<file path="src/rtl/ram_prog_sequencer.sv">
// ram_prog_sequencer: loads a 16-word program RAM from a host, then hands the
// RAM bus to the run-mode controller. A six-state FSM sequences
// program / write / clear / run / halt. Everything is registered except
// ram_addr and ram_n_ce while running, which follow the controller directly.
module ram_prog_sequencer #(
  parameter int ADDR_W = 4,
  parameter int DATA_W = 8
) (
  input  logic              clk,
  input  logic              n_clr,
  input  logic              prog_mode,
  input  logic              start,
  input  logic              wr_valid,
  input  logic [ADDR_W-1:0] wr_addr,
  input  logic [DATA_W-1:0] wr_data,
  output logic              wr_ready,
  input  logic              hlt,
  input  logic [ADDR_W-1:0] ctrl_addr,
  input  logic              ctrl_n_ce,
  output logic [ADDR_W-1:0] ram_addr,
  output logic [DATA_W-1:0] ram_din,
  output logic              ram_we,
  output logic              ram_n_ce,
  output logic              cpu_n_clr,
  output logic              run_en,
  output logic              halted,
  output logic [ADDR_W:0]   wr_count
);

  typedef enum logic [2:0] {
    S_STOP,
    S_PROG,
    S_WRITE,
    S_CLEAR,
    S_RUN,
    S_HALTED
  } state_t;

  // Saturation ceiling for wr_count: one count per RAM word.
  localparam logic [ADDR_W:0] CNT_MAX = {1'b1, {ADDR_W{1'b0}}};

  state_t            r_state;
  state_t            w_state_next;
  logic              w_capture;
  logic [ADDR_W:0]   w_count_next;
  logic [ADDR_W-1:0] r_addr;
  logic [DATA_W-1:0] r_din;
  logic [ADDR_W:0]   r_wr_count;
  logic              r_wr_ready;
  logic              r_ram_we;
  logic              r_cpu_n_clr;
  logic              r_run_en;
  logic              r_halted;

  // Next-state decode and host-write capture / counter update.
  always_comb begin
    w_state_next = r_state;
    w_capture    = 1'b0;
    w_count_next = r_wr_count;
    case (r_state)
      S_STOP: begin
        if (prog_mode) begin
          w_state_next = S_PROG;
          w_count_next = '0;
        end else if (start) begin
          w_state_next = S_CLEAR;
        end
      end
      S_PROG: begin
        // A pending write is taken even if the host is leaving program mode.
        if (wr_valid) begin
          w_state_next = S_WRITE;
          w_capture    = 1'b1;
          if (r_wr_count != CNT_MAX) begin
            w_count_next = r_wr_count + 1'b1;
          end
        end else if (!prog_mode) begin
          w_state_next = S_STOP;
        end
      end
      S_WRITE: begin
        w_state_next = prog_mode ? S_PROG : S_STOP;
      end
      S_CLEAR: begin
        w_state_next = S_RUN;
      end
      S_RUN: begin
        if (prog_mode) begin
          w_state_next = S_STOP;
        end else if (hlt) begin
          w_state_next = S_HALTED;
        end
      end
      S_HALTED: begin
        if (prog_mode) begin
          w_state_next = S_PROG;
          w_count_next = '0;
        end else if (start) begin
          w_state_next = S_CLEAR;
        end
      end
      default: begin
        w_state_next = S_STOP;
      end
    endcase
  end

  // State register.
  always_ff @(posedge clk or negedge n_clr) begin
    if (!n_clr) begin
      r_state <= S_STOP;
    end else begin
      r_state <= w_state_next;
    end
  end

  // Registered outputs, decoded from the state being entered so they line up
  // with the state register cycle for cycle.
  always_ff @(posedge clk or negedge n_clr) begin
    if (!n_clr) begin
      r_addr      <= '0;
      r_din       <= '0;
      r_wr_count  <= '0;
      r_wr_ready  <= 1'b0;
      r_ram_we    <= 1'b0;
      r_cpu_n_clr <= 1'b0;
      r_run_en    <= 1'b0;
      r_halted    <= 1'b0;
    end else begin
      if (w_capture) begin
        r_addr <= wr_addr;
        r_din  <= wr_data;
      end
      r_wr_count  <= w_count_next;
      r_wr_ready  <= (w_state_next == S_PROG);
      r_ram_we    <= (w_state_next == S_WRITE);
      r_cpu_n_clr <= (w_state_next != S_CLEAR);
      r_run_en    <= (w_state_next == S_RUN);
      r_halted    <= (w_state_next == S_HALTED);
    end
  end

  // The controller owns the RAM address and output enable only while running;
  // otherwise the RAM output stays disabled.
  assign ram_addr  = (r_state == S_RUN) ? ctrl_addr : r_addr;
  assign ram_n_ce  = (r_state == S_RUN) ? ctrl_n_ce : 1'b1;
  assign ram_din   = r_din;
  assign ram_we    = r_ram_we;
  assign wr_ready  = r_wr_ready;
  assign cpu_n_clr = r_cpu_n_clr;
  assign run_en    = r_run_en;
  assign halted    = r_halted;
  assign wr_count  = r_wr_count;

endmodule

</file>
<file path="config.mk">
export PLATFORM = asap7
export DESIGN_NAME = ram_prog_sequencer
export DESIGN_NICKNAME = d
export VERILOG_FILES = /design/src/rtl/ram_prog_sequencer.sv
export SDC_FILE = /design/constraint.sdc
export NUM_CORES = 1
export LEC_CHECK = 0
export ABC_AREA = 1
export BUFFER_PORTS_ARGS = -buffer_cell BUFx2_ASAP7_75t_R
export CORE_ASPECT_RATIO = 0.8
export CORE_UTILIZATION = 53
export CORNER = BC
export DETAILED_ROUTE_END_ITERATION = 7
export PLACE_DENSITY = 0.81
export SYNTH_ARGS = -nofsm -noshare
export SYNTH_HDL_FRONTEND = slang
export SYNTH_SLANG_ARGS = --single-unit
export TNS_END_PERCENT = 5
</file>
<file path="constraint.sdc">
# times in ps, capacitances in fF
create_clock -name clk -period 230 [get_ports clk]
set_clock_uncertainty 15 [all_clocks]
set_input_delay 34.5 -clock clk [delete_from_list [all_inputs] [get_ports clk]]
set_output_delay 34.5 -clock clk [all_outputs]
set_load 2 [all_outputs]
</file>
==> results by group, run 1 <==
Power and ir drop
  • Max rail drop VDD: 8.613 mV
  • Power per cell area: 32720 nW/um^2
  • Leak Pwr: 13.92 nW
  • Pwr Total: 961.8 uW

Floorplanning
  • Die W: 9.234 um
  • Starting density of the core: between 50% and 60%
  • Io pins: 46
  • Die height: a little under 8 um
  • Core Footprint: 40.72 sq um
  • Die area: ~72 sq um
  • Site Rows: 21

Setup path
  • CP Class: reg2out
  • Critical path startpoint: r_state[1]
  • CP Max Fanout: 4
  • Flop2flop setup slack: 15 ps
  • CP endpoint: ram_n_ce
  • Startpoint Class: flop
  • Critical path arrival: ~170 ps
  • FF-to-FF Start: r_state[0]
  • CP Data Required Time: approximately 180 ps
  • Worst setup EP type: primary output
  • R2R depth: 8
  • Crit Reg-Reg Endpoint: wr_count[2]

Min path
  • Hold depth: 3
  • HP Class: in2reg

Job
  • Max-cap viol count: 0

Synth
  • Count leader, synth: NOR2x1
  • Mapped cell area: 22.19 sq um
  • Share of the synthesized area in the top cell type: between 40% and 50%
  • Register area share after synthesis: 42.71%
  • Area contributors post-synth: DFFASRHQNx1 (43%), NOR2x1 (12%), NAND2x1 (9.9%)
  • Post-synthesis register bit count: 25
  • Synth Area per Inst: ~0.14 sq um
  • Ys Warns: 1
  • Asr flop ratio synth: 100.0%
  • Most frequent cells after synthesis: NOR2x1 (30), DFFASRHQNx1 (25), INVx1 (25), NAND2x1 (25), AO21x1 (17)
  • Top_reg_cell synth: DFFASRHQNx1
  • Netlist cell types: 23
  • Synth area leader: DFFASRHQNx1
  • Synth Instances: roughly 160

Finish
  • Reg area: 9.477 sq um
  • Final net count: 279
  • N_diodes: 0
  • Share of layout cells above drive strength 1: 33.33%
  • Filler cells: 220
  • Multi-input logic area: 10.63 sq um
  • Layout area overhead: 32.46%

Status
  • Run status: complete, no violations

Timing
  • Final hold violation count: 0
  • Worst slew pin tran: 77.69 ps
  • Final setup fails: 0
  • TNS Setup: 0 ps
  • Fmax: 4.504 GHz
  • Fin crit period: about 220 ps
  • Fin. max-slew vios: 0
  • Slew headroom: 75.72%
  • Final Cycle Share: 96.54%
  • RSZ-0062 raised after global routing: false

Clock network
  • Root Buffer: BUFx2
  • CTS buffer count: 3
  • Clock Latency Late Sink: 38 ps
  • Clk sinks: 25
  • Clk buf depth: 2
  • H-tree level count: 1
  • CTS clk-pin slew, worst paths: 34 ps
  • CTS tree: done

Routing
  • Drt pass-1 iters: 3
  • Drt wl/cell: 1.434 um
  • DRC viols: 0
  • Final WL: between 400 and 500 um
  • Via-to-Cell Ratio: approximately 5.6
  • Final ANT Viol Nets: 0
  • Vias: between 1500 and 2000
  • Iteration-0 DRC Markers: 33

Place
  • Port bufs: between 40 and 50
  • Post-DP HPWL: 320 um
  • Routability cong.: 0.5097

Global route
  • Largest net degree at the start of global routing: 26
  • Vias in the first global route: 1632
  • Overflow after GRT: 0
  • First-pass GRT wire length: about 710 um
  • Overall Global Routing Usage: 7.654%
## registers in the layout (all words and copies together), names as in the netlist
register   count
wr_ready       1
halted         1
run_en         1
cpu_n_clr      1
ram_we         1
ram_din        8
r_state        3
wr_count       5
r_addr         4
## power by group
group | switching, mW | internal (mW) | total [mW] | leakage [nW]
clock network | 0.0532 | 0.0210 | 0.0743 | 0.196
registers | 0.0490 | 0.239 | 0.288 | 2.77
logic | 0.358 | 0.241 | 0.599 | 11.0
total | 0.461 | 0.501 | 0.962 | 13.9
## cell type report
type                       count  area share, %
timing repair buffer          70          17.96
inverter                      28          4.712
tie                           25          3.720
sequential                    25          32.24
clock buffer                   3         0.7440
clock inverter                 1         0.2976
tap                           42          4.167
multi-input combinational    103          36.16
## what timing repair did
item                                    CTS  global route
gates resized for setup                   0             1
endpoints found under the setup margin    4             1
hold endpoints to repair                 38             1
setup buffers                             3             0
cloned                                    0             1
hold buffers                             16             1
pin swaps                                 0             1
## per-stage QoR
stage	cell area (sq um)	hold slack (ps)	instances	setup WS (ps)	utilization [%]
3_5_place_dp	27.44	33.79	272	28.63	67.38
6_report	29.39	2.579	297	7.965	72.18
5_1_grt	29.39	0.4799	297	1.630	72.18
3_3_place_gp	27.44	33.34	272	29.55	67.38
4_1_cts	29.17	0.6618	295	5.911	71.64
2_1_floorplan	23.24	2.597	186	40.45	-
## placed cells by master (no fill, tap or decap), drive strengths merged
cell type,n
BUF,73
OAI21,10
AND2,2
INV,29
OR4,2
NAND2,25
NAND3,4
TIEHI,25
AOI21,4
DFFASRHQN,25
NOR3,2
NOR2,33
AO21,17
AOI211,2
AND3,2
## logic make-up (layout without fill, tap and decap cells)
| kind of cell | after synthesis | in the layout | synth area share [%] |
|---|---|---|---|
| buffers and inverters | 34 | 102 | 9.855 |
| DFF | 25 | 25 | 42.71 |
| other | 1 | 25 | 0.1971 |
| AOI/OAI and AO/OA | 33 | 33 | 15.64 |
| and+or+nand+nor | 69 | 70 | 31.60 |
## worst min-delay path by stage
stage,endpoint,from
finish,ram_din[5],wr_data[5]
CTS,cpu_n_clr,start
floorplan,cpu_n_clr,n_clr
global route,r_addr[2],wr_addr[2]
detailed placement,ram_din[2],n_clr
global placement,cpu_n_clr,start
## worst max-delay path, stage by stage (launching register included)
cell         delay [ps]
DFFASRHQNx1          54
BUFx3                21
INVx1                17
OR4x1                27
BUFx2                16
## routing by layer
metal	GRT usage, %	vias to the layer above	wire length [um]
M1	-	656	-
M2	15.69	879	148
M3	15.88	110	212
M4	3.537	29	43
M5	2.360	0	22
M6	0	0	0
M7	0	-	0
(Power assumes the default switching activity.)
==> run 2, diff against run 1 <==
- ABC_AREA: 1 -> not set
- CORE_UTILIZATION: 53 -> 52
- PLACE_DENSITY: 0.81 -> 0.8
==> run 2 against run 1 <==
  * Global-route usage is 0.62 points lower
  * Non-clock buffer count is 15 lower
  * Utilization is 2.5 points lower
  * Setup slack better by 2.0 ps
  * Sequential share of layout area is 4.2 points higher
  * Die area is 5.2% lower
  * Final cell count is 14% lower
  * Largest cell class is now flip-flops and latches
  * Largest power group unchanged
==> results by group, run 2 <==
Finish
  • Layout area overhead: 28.32%
  • N_diodes: 0
  • Final net count: around 240
  • Most common cell after layout, fill and taps aside: BUFx2
  • Post-Route Utilization: between 60% and 70%
  • Largest register FFs: 8
  • Share of layout cells above drive strength 1: 43.72%
  • Post-route cell area: 26.03 sq um
  • Filler cells: roughly 190
  • Commonest cells after routing, fill and taps aside: BUFx2 (54), DFFASRHQNx1 (25), TIEHIx1 (25)

Floorplanning
  • Starting density of the core: around 54%
  • Site Rows: 20
  • Core Footprint: 37.32 sq um
  • Io pins: 46
  • Die W: 8.982 um
  • Die area: 68.14 sq um
  • Die height: roughly 7.6 um

Global route
  • Vias in the first global route: around 1500
  • Largest net degree at the start of global routing: 26
  • Overflow after GRT: 0
  • First-pass GRT wire length: 619 um
  • Overall Global Routing Usage: 7.039%

Setup path
  • Worst setup EP type: primary output
  • CP Max Fanout: 8
  • CP Data Required Time: 181 ps
  • Slowest Stage Delay on Critical Path: between 40 and 50 ps
  • Startpoint Class: flop
  • Critical Path Slowest Stage Cell: DFFASRHQNx1
  • Critical path arrival: 171 ps
  • CP Class: reg2out
  • Crit-path cells: INVx1 > AND3x2 > NOR2x1 > AO21x1 > BUFx2

Clock network
  • CTS tree: done
  • CTS clk-pin slew, worst paths: 29 ps
  • Clk buf depth: 2
  • H-tree level count: 1
  • CTS buffer count: 3
  • Clk sinks: 25
  • Root Buffer: BUFx2
  • Clock Latency Late Sink: approximately 35 ps

Place
  • Port bufs: 45
  • Post-DP HPWL: roughly 300 um
  • Placed cell area: 25.27 sq um
  • Dpl ws: 35.64 ps
  • Routability cong.: 0.5003

Timing
  • Final Cycle Share: 95.68%
  • Fin. max-slew vios: 0
  • Fmax: ~4.5 GHz
  • Worst slew pin tran: about 84 ps
  • Slew headroom: roughly three quarters
  • Final hold violation count: 0
  • Setup ws final: 9.939 ps
  • Final setup fails: 0
  • Fin crit period: approximately 220 ps
  • RSZ-0062 raised after global routing: false
  • TNS Setup: 0 ps

Power and ir drop
  • Power per cell area: 32950 nW/um^2
  • Leak Pwr: 12.51 nW
  • Max rail drop VDD: about 8 mV

Synth
  • Synth area leader: DFFASRHQNx1
  • Most frequent cells after synthesis: DFFASRHQNx1 (25), INVx1 (24), AO21x1 (20), AND2x2 (13), NOR2x1 (10)
  • Synth Area per Inst: 0.1459 sq um
  • Mapped cell area: 20.28 sq um
  • Area contributors post-synth: DFFASRHQNx1 (47%), AO21x1 (8.6%), AND2x2 (5.6%)
  • Asr flop ratio synth: 100.0%
  • Top_reg_cell synth: DFFASRHQNx1
  • Ys Warns: 1
  • Netlist cell types: 31
  • Post-synthesis register bit count: 25
  • Register area share after synthesis: between 40% and 50%
  • Count leader, synth: DFFASRHQNx1
  • Share of the synthesized area in the top cell type: 46.73%
  • Synth Instances: 139

Min path
  • HP Class: in2async

Routing
  • Via-to-Cell Ratio: about 5.9
  • DRC viols: 0
  • Final WL: approximately 380 um
  • Vias: 1510
  • Drt pass-1 iters: 3
  • Iteration-0 DRC Markers: 51
  • Drt wl/cell: 1.494 um
  • Final ANT Viol Nets: 0

Job
  • Max-cap viol count: 0

Status
  • Run status: complete, no violations
-- run 2: cells by family (layout without fill, tap and decap cells) --
kind of cell / Yosys count / in the layout / synth area share [%]
compound gates: 34 / 34 / 20.42
xor+xnor: 1 / 1 / 0.8627
buf+inv: 33 / 85 / 10.06
flops: 25 / 25 / 46.73
other cells: 1 / 25 / 0.2157
simple gates: 45 / 45 / 21.71
-- run 2: critical path, delay by kind of cell (launching register included) --
family / cells / cell delay [ps]
flip-flops: 1 / 47
AND/OR/NAND/NOR: 2 / 43
AO/OA/AOI/OAI: 1 / 16
buffers and inverters: 2 / 27
-- run 2: power by group --
group / internal [mW] / total (mW) / switching, mW
clock network: 0.0234 / 0.0699 / 0.0465
registers: 0.244 / 0.285 / 0.0409
logic: 0.244 / 0.502 / 0.258
total: 0.512 / 0.858 / 0.346
-- run 2: metrics by stage --
step | total power, mW | cells | hold slack [ps]
6_report | 0.8576 | 255 | 1.271
3_5_place_dp | 0.7861 | 245 | 33.05
4_1_cts | 0.8559 | 254 | 3.006
5_1_grt | 0.8873 | 255 | 2.204
3_3_place_gp | 0.7765 | 245 | 32.57
2_1_floorplan | 0.6882 | 163 | 2.597
-- run 2: cell type report --
| class | count | area (sq um) | share of cell area (%) |
|---|---|---|---|
| Multi-Input combinational cell | 80 | 8.733 | 33.56 |
| Tap cell | 40 | 1.166 | 4.482 |
| Sequential cell | 25 | 9.477 | 36.41 |
| Clock buffer | 4 | 0.2916 | 1.120 |
| Tie cell | 25 | 1.094 | 4.202 |
| Timing Repair Buffer | 55 | 4.082 | 15.69 |
| Inverter | 26 | 1.181 | 4.538 |
-- run 2: metal layers --
metal / wire (um) / global-route usage, % / vias up
M1: - / - / 580
M2: 134 / 15.27 / 812
M3: 180 / 13.87 / 97
M4: 44 / 2.347 / 21
M5: 22 / 3.193 / 0
M6: 0 / 0 / 0
M7: 0 / 0 / -
-- run 2: timing repair --
item | in CTS | in global routing
cloned | 0 | 0
endpoints found under the setup margin | 4 | 4
hold endpoints to repair | 29 | 0
resized for setup | 1 | 0
hold buffers | 5 | 0
setup buffers | 0 | 1
-- run 2: path summary, 6_finish.rpt --
path,slack [ps],startpoint,cells after the start,endpoint
max,10,r_state[2],5,ram_addr[1]
min,1,n_clr,2,ram_din[3]
max reg2reg,36,r_state[1],6,r_addr[1]
min reg2reg,34,ram_din[1],2,ram_din[1]
max in group asynchronous,178,n_clr,2,run_en
min in group clk,5,wr_data[7],3,ram_din[7]
==> run 3, diff against run 2 <==
- PLACE_DENSITY: 0.8 -> 0.89
==> run 3 against run 2 <==
  * Critical path depth decreased by 1
  * Highest routed layer unchanged
  * Sequential cell count unchanged
  * Sequential share of layout area is the same
  * Via count fell by 0.46%
  * Sequential power hardly changed
  * Utilization did not move
  * Design area stayed put
  * Worst hold slack improved by 0.72 ps
  * Clock-buffer cell count is the same
==> results by group, run 3 (same netlist as run 2, synthesis figures left out) <==
Floorplanning
  • Starting density of the core: between 50% and 60%
  • Die height: 7.586 um
  • Site Rows: 20
  • Io pins: 46
  • Core Footprint: 37.32 sq um
  • Die W: approximately 9.0 um
  • Die area: 68.14 sq um

Place
  • Dpl cells: 244
  • Post-DP HPWL: a little under 300 um
  • Routability cong.: around 0.51
  • Dpl ws: between 20 and 30 ps
  • Port bufs: 45
  • Placed cell area: 25.18 sq um

Setup path
  • Crit Reg-Reg Endpoint: wr_count[2]
  • Crit-path cells: AND3x2 > NOR2x1 > AO21x1 > BUFx2
  • CP Max Fanout: 8
  • CP Data Required Time: 181 ps
  • Slowest Stage Delay on Critical Path: 56 ps
  • Critical Path Slowest Stage Cell: DFFASRHQNx1
  • Startpoint Class: flop
  • FF-to-FF Start: r_state[1]
  • Flop2flop setup slack: 23 ps
  • Worst setup EP type: primary output
  • R2R depth: 6
  • CP Class: reg2out
  • Critical path arrival: 174 ps

Routing
  • Via-to-Cell Ratio: ~5.9
  • M4 WL: 55 um
  • Drt pass-1 iters: 2
  • WL M3: 161 um
  • M2 WL: 147 um
  • Drt wl/cell: about 1.5 um
  • Final ANT Viol Nets: 0
  • DRC viols: 0
  • Vias: ~1500
  • Final WL: ~380 um
  • Iteration-0 DRC Markers: 31

Global route
  • Overall Global Routing Usage: 7.119%
  • Vias in the first global route: 1388
  • First-pass GRT wire length: 616 um
  • Largest net degree at the start of global routing: 26
  • Overflow after GRT: 0

Finish
  • Share of layout cells above drive strength 1: around 44%
  • Largest register FFs: 8
  • Commonest cells after routing, fill and taps aside: BUFx2 (54), DFFASRHQNx1 (25), TIEHIx1 (25)
  • Layout area overhead: 28.32%
  • Most common cell after layout, fill and taps aside: BUFx2
  • Post-route cell area: between 20 and 30 sq um
  • N_diodes: 0
  • Post-Route Utilization: 69.73%
  • Final non-filler cell total: between 200 and 300
  • Final net count: 239

Timing
  • RSZ-0062 raised after global routing: false
  • Fin. max-slew vios: 0
  • Fmax: about 4.5 GHz
  • WHS: 1.992 ps
  • Setup ws final: 6.991 ps
  • Slew headroom: 74.36%
  • TNS Setup: 0 ps
  • Final Cycle Share: 96.96%
  • Fin crit period: 223.0 ps
  • Worst slew pin tran: 82.04 ps
  • Final setup fails: 0
  • Final hold violation count: 0

Power and ir drop
  • Power per cell area: 32990 nW/um^2
  • P_sw: 345.0 uW
  • Clock share of power: under 10%
  • Internal power: 513.6 uW
  • Pwr Total: 858.6 uW
  • Comb pwr share: about three fifths
  • Leak Pwr: 12.50 nW
  • Switching Share: 40.18%
  • Sequential fraction of design power: between 30% and 40%
  • Max rail drop VDD: 7.910 mV

Clock network
  • Clock Latency Late Sink: 36 ps
  • Root Buffer: BUFx2
  • CTS clk-pin slew, worst paths: 29 ps
  • CTS tree: done
  • Clk buf depth: 2
  • CTS buffer count: 3
  • Clk sinks: 25
  • H-tree level count: 1

Job
  • Max-cap viol count: 0

Status
  • Run status: complete, no violations

Min path
  • HP Class: in2async
## run 3: how the worst max path moves through the flow
| stage | startpoint | endpoint | depth (start not counted) |
|---|---|---|---|
| after floorplan | r_state[2] | wr_count[2] | 6 |
| after CTS | r_state[0] | ram_addr[0] | 4 |
| after global routing | r_state[0] | ram_addr[3] | 4 |
| after detailed placement | r_state[1] | wr_count[2] | 5 |
| final | r_state[0] | ram_addr[0] | 4 |
| after global placement | r_state[1] | wr_count[2] | 5 |
## run 3: power groups by stage
| stage | Combinational [mW] | Clock, mW | Sequential (mW) |
|---|---|---|---|
| after floorplan | 0.397 | 0 | 0.291 |
| after global placement | 0.477 | 0 | 0.297 |
| after detailed placement | 0.484 | 0 | 0.298 |
| after CTS | 0.503 | 0.0713 | 0.286 |
| after global routing | 0.524 | 0.0755 | 0.290 |
| final | 0.501 | 0.0707 | 0.287 |
## run 3: area by class of cell
type / count / area [sq um]
Inverter: 26 / 1.181
Clock buffer: 4 / 0.2916
Fill cell: 206 / 11.30
Multi-Input combinational cell: 80 / 8.733
Timing Repair Buffer: 55 / 4.082
Tap cell: 40 / 1.166
Tie cell: 25 / 1.094
Sequential cell: 25 / 9.477
## run 3: timing repair
item                                    in CTS  in global routing
resized for setup                            1                  0
setup buffers                                2                  0
endpoints found under the setup margin       4                  0
hold endpoints to repair                    29                  0
hold buffers                                 5                  0
## run 3: routing by layer
metal / share of wire, % / global-route usage (%) / vias up
M1: - / - / 579
M2: 39 / 17.48 / 793
M3: 42 / 12.46 / 112
M4: 15 / 2.718 / 19
M5: 4.0 / 2.746 / 0
M6: 0 / 0 / 0
M7: 0 / 0 / -
## run 3: critical path: cells and delay by family (launching register included)
family,cells,cell delay [ps]
buffers and inverters,1,15
AND/OR/NAND/NOR,2,48
flip-flops,1,56
AO/OA/AOI/OAI,1,16
